--- src/rtl/mult_pkg.sv ---
// Shared constants and FSM state encoding for the arbitrated shift-add multiplier.
package mult_pkg;

    localparam int unsigned WIDTH_DEFAULT = 16;

    typedef logic [1:0] state_t;

    localparam state_t IDLE = 2'd0;
    localparam state_t RUN  = 2'd1;
    localparam state_t DONE = 2'd2;

endpackage

--- src/rtl/mult_shift_add_dp.sv ---
// Shift-add multiplier datapath: operand registers, accumulator and bit counter.
module mult_shift_add_dp
    import mult_pkg::*;
#(
    parameter int unsigned WIDTH = WIDTH_DEFAULT
) (
    input  logic               clk,
    input  logic               rst_n,
    input  logic               load_i,
    input  logic               step_i,
    input  logic [WIDTH-1:0]   a_i,
    input  logic [WIDTH-1:0]   b_i,
    input  logic               id_i,
    output logic [2*WIDTH-1:0] acc_o,
    output logic               id_o,
    output logic               last_o
);

    localparam int unsigned CntW = (WIDTH > 1) ? $clog2(WIDTH) : 1;

    logic [WIDTH-1:0]   a_q, a_d;
    logic [2*WIDTH-1:0] b_q, b_d;
    logic [2*WIDTH-1:0] acc_q, acc_d;
    logic [CntW-1:0]    cnt_q, cnt_d;
    logic               id_q, id_d;

    // a shifts right and b shifts left each step, so a_q[0] and b_q are always
    // bit i of the multiplier and (b << i) for the current step i.
    always_comb begin
        a_d   = a_q;
        b_d   = b_q;
        acc_d = acc_q;
        cnt_d = cnt_q;
        id_d  = id_q;
        if (load_i) begin
            a_d   = a_i;
            b_d   = {{WIDTH{1'b0}}, b_i};
            acc_d = '0;
            cnt_d = '0;
            id_d  = id_i;
        end else if (step_i) begin
            if (a_q[0]) begin
                acc_d = acc_q + b_q;
            end
            a_d   = a_q >> 1;
            b_d   = b_q << 1;
            cnt_d = cnt_q + CntW'(1);
        end
    end

    always_ff @(posedge clk or negedge rst_n) begin
        if (!rst_n) begin
            a_q   <= '0;
            b_q   <= '0;
            acc_q <= '0;
            cnt_q <= '0;
            id_q  <= 1'b0;
        end else begin
            a_q   <= a_d;
            b_q   <= b_d;
            acc_q <= acc_d;
            cnt_q <= cnt_d;
            id_q  <= id_d;
        end
    end

    assign acc_o  = acc_q;
    assign id_o   = id_q;
    assign last_o = (cnt_q == CntW'(WIDTH - 1));

endmodule

--- src/rtl/mult_arbiter_seq.sv ---
// Two-port round-robin arbiter in front of a sequential shift-add multiplier.
module mult_arbiter_seq
    import mult_pkg::*;
#(
    parameter int unsigned WIDTH = WIDTH_DEFAULT
) (
    input  logic               clk,
    input  logic               rst_n,
    input  logic               in0_valid,
    output logic               in0_ready,
    input  logic [WIDTH-1:0]   in0_a,
    input  logic [WIDTH-1:0]   in0_b,
    input  logic               in1_valid,
    output logic               in1_ready,
    input  logic [WIDTH-1:0]   in1_a,
    input  logic [WIDTH-1:0]   in1_b,
    output logic               out_valid,
    input  logic               out_ready,
    output logic [2*WIDTH-1:0] out_product,
    output logic               out_id,
    output logic               busy
);

    state_t state_q, state_d;
    logic   last_q, last_d;
    logic   idle;
    logic   grant_id;
    logic   accept;
    logic   dp_last;
    logic [WIDTH-1:0] sel_a, sel_b;

    assign idle = (state_q == IDLE);

    // Reset value of last_q is 1 so port 0 wins the first contested grant.
    always_comb begin
        grant_id = in1_valid;
        if (in0_valid && in1_valid) begin
            grant_id = ~last_q;
        end
    end

    assign accept    = idle && (in0_valid || in1_valid);
    assign in0_ready = idle && in0_valid && !grant_id;
    assign in1_ready = idle && in1_valid && grant_id;
    assign sel_a     = grant_id ? in1_a : in0_a;
    assign sel_b     = grant_id ? in1_b : in0_b;

    always_comb begin
        state_d = state_q;
        last_d  = last_q;
        case (state_q)
            IDLE: begin
                if (accept) begin
                    state_d = RUN;
                    last_d  = grant_id;
                end
            end
            RUN: begin
                if (dp_last) begin
                    state_d = DONE;
                end
            end
            DONE: begin
                if (out_ready) begin
                    state_d = IDLE;
                end
            end
            default: state_d = IDLE;
        endcase
    end

    always_ff @(posedge clk or negedge rst_n) begin
        if (!rst_n) begin
            state_q <= IDLE;
            last_q  <= 1'b1;
        end else begin
            state_q <= state_d;
            last_q  <= last_d;
        end
    end

    mult_shift_add_dp #(
        .WIDTH (WIDTH)
    ) u_dp (
        .clk    (clk),
        .rst_n  (rst_n),
        .load_i (accept),
        .step_i (state_q == RUN),
        .a_i    (sel_a),
        .b_i    (sel_b),
        .id_i   (grant_id),
        .acc_o  (out_product),
        .id_o   (out_id),
        .last_o (dp_last)
    );

    assign out_valid = (state_q == DONE);
    assign busy      = !idle;

endmodule

--- config.mk ---
export PLATFORM = ihp-sg13g2
export DESIGN_NAME = mult_arbiter_seq
export DESIGN_NICKNAME = d
export VERILOG_FILES = /design/src/rtl/mult_pkg.sv /design/src/rtl/mult_shift_add_dp.sv /design/src/rtl/mult_arbiter_seq.sv
export SDC_FILE = /design/constraint.sdc
export NUM_CORES = 1
export LEC_CHECK = 0
export BUFFER_PORTS_ARGS = -buffer_cell sg13g2_buf_2
export CAP_MARGIN = 20
export CORE_MARGIN = 20
export CORE_UTILIZATION = 35
export DETAILED_ROUTE_END_ITERATION = 6
export GPL_ROUTABILITY_DRIVEN = 0
export SLEW_MARGIN = 10
export SYNTH_ARGS = -nofsm -noshare
export SYNTH_HDL_FRONTEND = slang
export SYNTH_HIERARCHICAL = 1
export SYNTH_SLANG_ARGS = --single-unit
--- constraint.sdc ---
create_clock -name clk -period 2.4 [get_ports clk]
set_input_delay 0.12 -clock clk [delete_from_list [all_inputs] [get_ports clk]]
set_output_delay 0.12 -clock clk [all_outputs]
set_load 0.01 [all_outputs]
==> results.md, run 1 <==
* Status: complete, but fails checks
* Failing checks: fanout limit
* Initial antenna violation count at 0
* Metal3 wire length at 9900 um
* RSZ-0062 raised after global routing: no
* Clock net sink count at 88
* DRT Metal2 WL at around 12000 um
* Area of the die at 48800 um^2
* Final min period at approximately 2.0 ns
* Inserted Clock Buffers at 17
* Design Area, Final at about 13000 um^2
* R2R Path Start: u_dp/b_q[8]$_DFFE_PN0P_
* Hold/Removal Path Class: input pin to register
* HPWL after DPL at 17800 um
* WL final at 22100 um
* F_max at 498 MHz
* CP max stage delay at 0.28 ns
* Total track usage at 6.15%
* Commonest non-fill, non-tap cell in the layout: buf_2
* Well Taps at 0
* Most frequent CP cell: mux2_1
* First-pass GRT wire length at around 35000 um
* Critical Path RT at ~2.6 ns
* Pleak at 1250 nW
* Most frequent cells in the layout: buf_2 (112), dfrbpq_1 (88), nand2_1 (87), a21oi_1 (81), nor2_1 (78)
* Core area at around 32000 um^2
* Mapped Area at 11500 um^2
* Largest net degree at the start of global routing at 17
* Worst slew margin at between 80 and 90%
* Worst Path Buf+Inv at 1
* Clock insertion delay at the later pin of the skew report at ~0.30 ns
* Initial core utilization at 35.7%
* Vias at roughly 5600
* R2R depth at 11
* Critical Path Slowest Stage Cell: a221oi_1
* Row count at 47
* Critical path depth at 11
* Root Buffer: buf_8
* Grt total ovfl at 0
* Share of cells above drive strength 1 at ~15%
* DR iter-0 viols at between 200 and 250
* Gate Count Post-Synth at about 800
* CP Cell Sequence: buf_1, or2_1, and3_1, o21ai_1, a22oi_1, a221oi_1, a21o_1, nand4_1, nand3_1, mux2_1, mux2_1
* Fin crit share at approximately 84%
* Mean Syn Cell Area at between 10 and 15 um^2
* Worst path arrival time at 2.19 ns
* Synth unique cells at 35
* Setup TNS at 0 ns
* Antenna-violating nets left at 0
* CP delay by family, top: compound AO/OA/AOI/OAI gates
* Main synth FF type: dfrbpq_1
* Area of the multi-input gates at approximately 6300 um^2
* Die Y at approximately 220 um
* Worst setup path startpoint: u_dp/b_q[8]$_DFFE_PN0P_
* Area growth syn-to-layout at 13.9%
* Via-per-instance ratio at roughly 6.0
* Drt pass-1 iters at 4
* PortBufs at around 110
* Fillcell total at slightly above 2000
* Syn_nets at roughly 870
* Clk slew on worst S/H paths at 0.03 ns
* Wire per inst at around 24 um
* Diode count at 0
* # IOs at ~110
* Sequential area share after synthesis at approximately 38%
* Postcts setup bufs at 0
* Storage element area at ~4300 um^2
* CP Capture Type: register
* Worst-Margin Slew at approximately 0.40 ns
* Power Dens Cells at roughly 570 nW/um^2
* Max Cap Viol at 0
* Nets at around 1000
* WL Metal4 at 452 um
* Max-fanout violation count at 1
* Final setup viols at 0
* Final max-slew violation count at 0
* R2r setup slk at about 0.4 ns
* Fin. Hold Viols at 0
* CP Max Fanout at 8
* Worst Setup EP: u_dp/acc_o[22]$_DFFE_PN0P_
* H-tree levels at 4
* Worst-case clock buffer depth at 2
* CP Launch Type: register
* CTS tree: done
* VDD IR max at ~9.9 mV
* Critical path class: register to register
* Clock Skew at about 0.0034 ns
* Post-route DRC at 0
* Cell Area, Placed at between 10000 and 15000 um^2
* FF-to-FF End: u_dp/acc_o[22]$_DFFE_PN0P_
* YS warnings at 4
* Die X at ~220 um
* Seq cells post-synth at 88
* Number of global-route vias before repair at ~5700
[worst register-to-register path, delay by kind of cell, from the launching register on]
kind | cells | stage delay, ns
compound gates | 4 | 0.74
buf+inv | 1 | 0.15
flops | 1 | 0.21
mux | 2 | 0.30
simple gates | 4 | 0.50
[cell families after synthesis]
kind of cell,count (synthesis),share of synthesized area (%)
and+or+nand+nor,333,25.5
AOI/OAI and AO/OA,192,16.5
muxes,40,6.40
xor gates and xnor gates,50,6.33
DFF,88,37.6
buffers and inverters,94,7.68
[routing by layer]
| layer | up-vias | track usage [%] | part of all wire (%) |
|---|---|---|---|
| Metal5 | - | 0 | 0 |
| Metal1 | 3040 | - | - |
| Metal4 | 0 | 0.0636 | 2.0 |
| Metal3 | 80 | 10.2 | 45 |
| Metal2 | 2440 | 14.8 | 53 |
[worst min-delay path by stage]
stage / depth (start not counted) / startpoint / slack, ns / end
5_1_grt: 3 / in0_valid / 0.06 / last_q$_DFFE_PN1P_
4_1_cts: 3 / out_ready / 0.003 / state_q[1]$_DFFE_PN0P_
2_1_floorplan: 0 / rst_n / 0.22 / last_q$_DFFE_PN1P_
3_3_place_gp: 1 / state_q[1]$_DFFE_PN0P_ / 0.28 / state_q[0]$_DFFE_PN0P_
6_report: 3 / in0_valid / 0.05 / last_q$_DFFE_PN1P_
3_5_place_dp: 1 / state_q[1]$_DFFE_PN0P_ / 0.29 / state_q[0]$_DFFE_PN0P_
[cells in the mapped netlist, types with 21 or more instances]
cell type	instances	area [um^2]
nand2_1	87	631
o21ai_1	71	644
nor2b_1	35	318
buf_1	44	319
xnor2_1	29	421
dfrbpq_1	88	4310
mux2_1	36	653
nor2_1	78	566
nand2b_1	25	227
a21oi_1	81	735
inv_1	23	125
xor2_1	21	305
[final cells by class]
type / count / share of cell area [%]
clock buffers: 17 / 5.74
clock inverters: 8 / 0.334
inverters: 24 / 1.04
multi-input cells: 615 / 48.0
flip-flops and latches: 88 / 33.0
repair buffers: 180 / 11.8
[power breakdown]
group          internal, mW  switching, mW  total [mW]
clock                  1.01          0.458        1.47
sequential             2.83          0.452        3.28
combinational          1.28           1.46        2.74
[registers in the layout (all words and copies together), names as in the netlist]
name / flops
u_dp/a_q: 16
u_dp/id_o: 1
u_dp/b_q: 32
u_dp/cnt_q: 4
last_q: 1
state_q: 2
u_dp/acc_o: 32
[stage by stage]
stage          std cells  power [mW]  util (%)  setup slack (ns)  hold slack [ns]
2_1_floorplan        797        5.36         -             0.667            0.217
3_3_place_gp         905        6.02      38.2             0.496            0.281
3_5_place_dp         906        6.05      38.2             0.427            0.289
4_1_cts              931        7.55      40.7             0.421          0.00316
5_1_grt              932        7.99      40.7             0.261           0.0553
6_report             932        7.49      40.7             0.390           0.0537
[repair_timing]
| item | in CTS | in global routing |
|---|---|---|
| resized for setup | 0 | 0 |
| hold endpoints to repair | 0 | 1 |
| hold buffers | 0 | 1 |
(Power assumes the default switching activity.)
==> run 2: changes to the inputs <==
- clock period: 2.4 -> 2.06 ns (I/O delays scaled with it)
==> results.md, run 2 (same netlist as run 1, synthesis figures left out) <==
* Status: complete, but fails checks
* Failing checks: fanout limit
* Nets at 1005
* CP Max Fanout at 7
* DRT Metal2 WL at 11800 um
* Final min period at roughly 1.9 ns
* Fillcell total at 2026
* Most frequent CP cell: o21ai_1
* Wire per inst at 23.8 um
* Storage element area at between 4000 and 5000 um^2
* Inserted Clock Buffers at 17
* Power Dens Cells at approximately 670 nW/um^2
* RSZ-0062 raised after global routing: no
* Total track usage at roughly 6.3%
* CP Capture Type: register
* Tot Pwr at approximately 9 mW
* PortBufs at around 110
* Well Taps at 0
* Area growth syn-to-layout at 14.6%
* Critical Path Slowest Stage Cell: dfrbpq_1
* Die X at 221 um
* Hold/Removal Path Class: input pin to async pin
* Via-per-instance ratio at ~6
* Drt pass-1 iters at 4
* Share of power burned in registers at ~44%
* Clock network power share at 19.7%
* CTS tree: done
* Clk slew on worst S/H paths at approximately 0.030 ns
* Fin crit share at 91.9%
* DR iter-0 viols at between 200 and 250
* Final setup viols at 0
* Initial core utilization at a little over a third
* WL final at around 22000 um
* Root Buffer: buf_8
* CP max stage delay at around 0.25 ns
* Fin. Hold Viols at 0
* Post-route DRC at 0
* Area of the multi-input gates at between 6000 and 7000 um^2
* Clock net sink count at 88
* R2r setup slk at roughly 0.17 ns
* Max Cap Viol at 0
* Combinational cell fraction of total power at a little over a third
* HPWL after DPL at 18100 um
* Cell Area, Placed at 12300 um^2
* CP Launch Type: register
* Most frequent cells in the layout: buf_2 (115), dfrbpq_1 (88), nand2_1 (87), a21oi_1 (81), nor2_1 (78)
* Antenna-violating nets left at 0
* Design Area, Final at roughly 13000 um^2
* Metal3 wire length at about 10000 um
* CP Cell Sequence: a22oi_1, nor4_1, o21ai_1, a21o_1, a221oi_1, or3_2, o21ai_1, and3_1, o21ai_1, mux2_1
* Final setup margin at about 0.17 ns
* # IOs at about 110
* P_int at between 5 and 6 mW
* H-tree levels at 4
* Share of cells above drive strength 1 at between 10% and 20%
* Vias at 5655
* Commonest non-fill, non-tap cell in the layout: buf_2
* F_max at between 500 and 600 MHz
* Worst-case clock buffer depth at 2
* Sw Ratio at between 30% and 40%
* Setup TNS at 0 ns
* Max-fanout violation count at 1
* Clock insertion delay at the later pin of the skew report at ~0.30 ns
* Worst slew margin at 83.6%
* Critical path class: register to register
* Critical Path RT at between 2 and 2.5 ns
* Die Y at roughly 220 um
* Area of the die at roughly 49000 um^2
* Postcts setup bufs at 0
* Row count at 47
* Worst-Margin Slew at 0.412 ns
* Pleak at between 1000 and 1500 nW
* P_sw at 2.78 mW
* Final max-slew violation count at 0
* Post-Place Setup Slack at approximately 0.20 ns
* WL Metal4 at 596 um
* Clock Skew at around 0.0066 ns
* Util after Layout at approximately 41%
* Post-cts sizing count at 0
* VDD IR max at between 10 and 15 mV
* Initial antenna violation count at 0
* Largest net degree at the start of global routing at 17
* Core area at roughly 32000 um^2
* Worst path arrival time at around 2.1 ns
* Grt total ovfl at 0
* Number of global-route vias before repair at between 5000 and 6000
* Diode count at 0
* First-pass GRT wire length at 35900 um
==> run 2: cell count changes in the layout (fill, tap and decap cells not counted), sizes merged <==
| cell | previous run | this run |
|---|---|---|
| buf | 196 | 206 |
==> run 2: cell type report <==
class                   instances  share of cell area (%)
clock buffers                  17                    5.71
clock inverters                 8                   0.332
inverters                      24                    1.04
multi-input cells             615                    47.7
flip-flops and latches         88                    32.8
repair buffers                190                    12.3
==> run 2: metal layers <==
| metal | GRT usage [%] | share of wire [%] |
|---|---|---|
| Metal4 | 0 | 2.7 |
| Metal3 | 10.3 | 45 |
| Metal2 | 15.6 | 53 |
| Metal5 | 0 | 0 |
==> run 2: worst max-delay path: cells and delay by family, from the launching register on <==
kind             cells  cell delay, ns
multiplexers         1            0.17
flip-flops           1            0.25
AND/OR/NAND/NOR      3            0.48
AO/OA/AOI/OAI        6            0.86
==> run 2: power by group through the flow <==
stage | registers, mW | logic (mW) | clock network, mW
floorplan | 3.60 | 2.64 | 0
global placement | 3.85 | 3.19 | 0
detailed placement | 3.86 | 3.23 | 0
CTS | 3.84 | 3.25 | 1.77
global route | 3.93 | 3.62 | 1.84
finish | 3.83 | 3.21 | 1.73
==> run 2: timing repair <==
item,4_1_cts,5_1_grt
hold buffers,1,0
setup endpoints to repair,0,0
hold endpoints to repair,1,0
==> run 2: worst paths after layout <==
check                           cells past startpoint                    endpoint                    start
worst max-delay path                               10  u_dp/acc_o[29]$_DFFE_PN0P_  u_dp/b_q[1]$_DFFE_PN0P_
worst min-delay path                                1  u_dp/acc_o[22]$_DFFE_PN0P_                    rst_n
worst max register to register                     10  u_dp/acc_o[29]$_DFFE_PN0P_  u_dp/b_q[1]$_DFFE_PN0P_
worst min register to register                      1      state_q[0]$_DFFE_PN0P_   state_q[1]$_DFFE_PN0P_
max in group asynchronous                           4     u_dp/a_q[6]$_DFFE_PN0P_                    rst_n
min in group clk                                    3          last_q$_DFFE_PN1P_                in0_valid
==> run 2: stage by stage <==
step / hold slack, ns / instances
finish: 0.0462 / 942
global route: 0.0336 / 942
CTS: 0.0252 / 942
detailed placement: 0.288 / 916
global placement: 0.281 / 915
floorplan: 0.200 / 797
==> run 3: changes to the inputs <==
- SYNTH_HIERARCHICAL: 1 -> not set
==> results.md, run 3 <==
* Storage element area at 4320 um^2
* # IOs at roughly 110
* Die X at ~210 um
* Util after Layout at around 44%
* Status: complete, but fails checks
* Drt pass-1 iters at 4
* RSZ-0062 raised after global routing: yes
* Largest net degree at the start of global routing at 17
* Wire per inst at about 25 um
* Final max-slew violation count at 0
* Seq cells post-synth at 88
* Synth unique cells at 34
* Worst slew margin at between 80% and 90%
* Total track usage at 7.07%
* DRT Metal2 WL at between 10000 and 15000 um
* Area of the multi-input gates at 5570 um^2
* Number of global-route vias before repair at roughly 5900
* Syn_nets at between 800 and 900
* Main synth FF type: dfrbpq_1
* Max-fanout violation count at 1
* Gate Count Post-Synth at approximately 750
* Commonest non-fill, non-tap cell in the layout: buf_1
* Clock Skew at 0.0332 ns
* Top-count cell post-synth: o21ai_1
* Setup TNS at -0.252 ns
* Sequential area share after synthesis at between 40% and 50%
* WL Metal4 at 444 um
* Share of cells above drive strength 1 at 18.2%
* Initial core utilization at a little over a third
* Metal3 Usage GRT at a little under an eighth
* Post-route DRC at 0
* Area of the die at approximately 46000 um^2
* Failing checks: fanout limit, setup timing
* Via-per-instance ratio at between 5 and 6
* Row count at 45
* VDD IR max at between 10 and 15 mV
* Antenna-violating nets left at 0
* DR iter-0 viols at around 310
* Combinational cell fraction of total power at 43.6%
* F_max at 467 MHz
* Metal2 usage at between 10% and 20%
* YS warnings at 1
* Clock insertion delay at the later pin of the skew report at roughly 0.32 ns
* P_sw at 3.49 mW
* Share of power burned in registers at 38.9%
* PortBufs at ~110
* Mapped Area at between 10000 and 15000 um^2
* Die Y at between 200 and 250 um
* H-tree levels at 4
* WL final at about 24000 um
* HPWL after DPL at ~19000 um
* CTS tree: done
* Fin crit share at 104%
* Worst-Margin Slew at between 0.3 and 0.4 ns
* Initial antenna violation count at 0
* Most used routing layer: Metal2
* Worst path arrival time at 2.33 ns
* Share of the synthesized area in the top cell type at about two fifths
* Clk slew on worst S/H paths at about 0.030 ns
* Top post-synthesis cells by area: dfrbpq_1 (40%), o21ai_1 (8.5%), a21oi_1 (5.6%), a221oi_1 (5.0%), nor2_1 (4.8%)
* CP Launch Type: register
* Power Dens Cells at ~760 nW/um^2
* Diode count at 0
* Area leader, netlist: dfrbpq_1
* Hold/Removal Path Class: input pin to register
* Critical path class: register to register
* Area growth syn-to-layout at 22.9%
* Final setup margin at -0.0810 ns
* Final setup viols at 5
* First-pass GRT wire length at between 30000 and 40000 um
* Vias at between 5000 and 6000
* R2r setup slk at -0.08 ns
* Most frequent cells in the layout: buf_1 (136), buf_2 (122), o21ai_1 (100), dfrbpq_1 (83), nor2_1 (67)
* Mean Syn Cell Area at 14.3 um^2
* Post-Place Setup Slack at -0.122 ns
* Sw Ratio at about a third
* Inserted Clock Buffers at 17
* P_int at 6.49 mW
* Critical Path RT at approximately 2.3 ns
* CP Capture Type: register
* Clock net sink count at between 80 and 90
* Metal3 wire length at about 11000 um
* Fillcell total at roughly 1900
* Well Taps at 0
* Max Cap Viol at 0
* Metal4 usage at 0%
* Tot Pwr at about 10 mW
* Pleak at roughly 1100 nW
* Nets at 1036
* Clock network power share at between 10% and 20%
* Worst-case clock buffer depth at 2
* Post-synth top cells: o21ai_1 (100), dfrbpq_1 (88), nor2_1 (70), a21oi_1 (66), nand2_1 (60)
* CP Max Fanout at 4
* Fin. Hold Viols at 0
* Grt total ovfl at 0
* Core area at 29600 um^2
* Root Buffer: buf_8
* Final min period at between 2 and 2.5 ns
==> run 3: through the flow <==
stage               instance area, um^2  std cells  hold WS, ns
floorplan                         10700        748        0.200
global placement                  11900        923        0.275
detailed placement                11900        923        0.282
CTS                               12800        958      0.00388
global route                      13100        973       0.0119
finish                            13100        973       0.0241
==> run 3: logic make-up (layout without fill, tap and decap cells) <==
group / after synthesis / count (layout) / synth area share (%)
AOI/OAI and AO/OA: 232 / 232 / 22.5
buffers and inverters: 110 / 335 / 8.72
muxes: 6 / 6 / 1.02
and+or+nand+nor: 275 / 275 / 22.3
xor gates and xnor gates: 37 / 37 / 5.04
DFF: 88 / 88 / 40.4
==> run 3: final cells by class <==
class                           instances  share of cell area [%]
Multi-Input combinational cell        550                    42.5
Sequential cell                        88                    33.0
Timing Repair Buffer                  261                    16.4
Clock buffer                           17                    5.72
Inverter                               49                    2.04
Clock inverter                          8                   0.332
==> run 3: path summary, 6_finish.rpt <==
check                                        endpoint                 startpoint  depth (start not counted)
setup / recovery           u_dp.acc_o[31]$_DFFE_PN0P_  u_dp.acc_o[4]$_DFFE_PN0P_                         17
hold / removal                u_dp.b_q[0]$_DFFE_PN0P_                   in0_b[0]                          3
setup reg to reg           u_dp.acc_o[31]$_DFFE_PN0P_  u_dp.acc_o[4]$_DFFE_PN0P_                         17
hold reg to reg              u_dp.a_q[15]$_DFFE_PN0P_   u_dp.a_q[15]$_DFFE_PN0P_                          2
max in group asynchronous     u_dp.a_q[4]$_DFFE_PN0P_                      rst_n                          5
min in group asynchronous    u_dp.b_q[31]$_DFFE_PN0P_                      rst_n                          2
==> run 3: metal layers <==
layer   up-vias  part of all wire (%)
Metal5        -                     0
Metal4        0                   1.8
Metal3       78                    44
Metal2     2619                    54
Metal1     3099                     -
==> run 3: repair_timing <==
item	in CTS	in global routing
pin swaps	26	39
setup buffers	10	14
gates resized for setup	11	27
hold endpoints to repair	0	2
hold buffers	0	2
setup endpoints to repair	6	14
cloned	0	0
==> run 3: critical path, stage by stage (launching register included) <==
cell and delay, ns:
dfrbpq_2 0.18, xnor2_1 0.10, nor4_2 0.16, and3_1 0.16, a221oi_1 0.07, buf_2 0.11
buf_1 0.08, a21o_1 0.15, a21oi_2 0.11, a22oi_1 0.09, buf_2 0.12, or2_1 0.11
a221oi_1 0.15, nor4_1 0.09, buf_1 0.08, nor4_1 0.15, a221oi_1 0.07, o21ai_1 0.05
==> run 3: power by group through the flow <==
stage	Combinational [mW]	Clock (mW)	Sequential (mW)
after floorplan	3.03	0	3.80
after global placement	4.02	0	3.87
after detailed placement	4.08	0	3.89
after CTS	4.20	1.76	3.88
after global routing	4.87	1.84	3.96
final	4.35	1.74	3.88
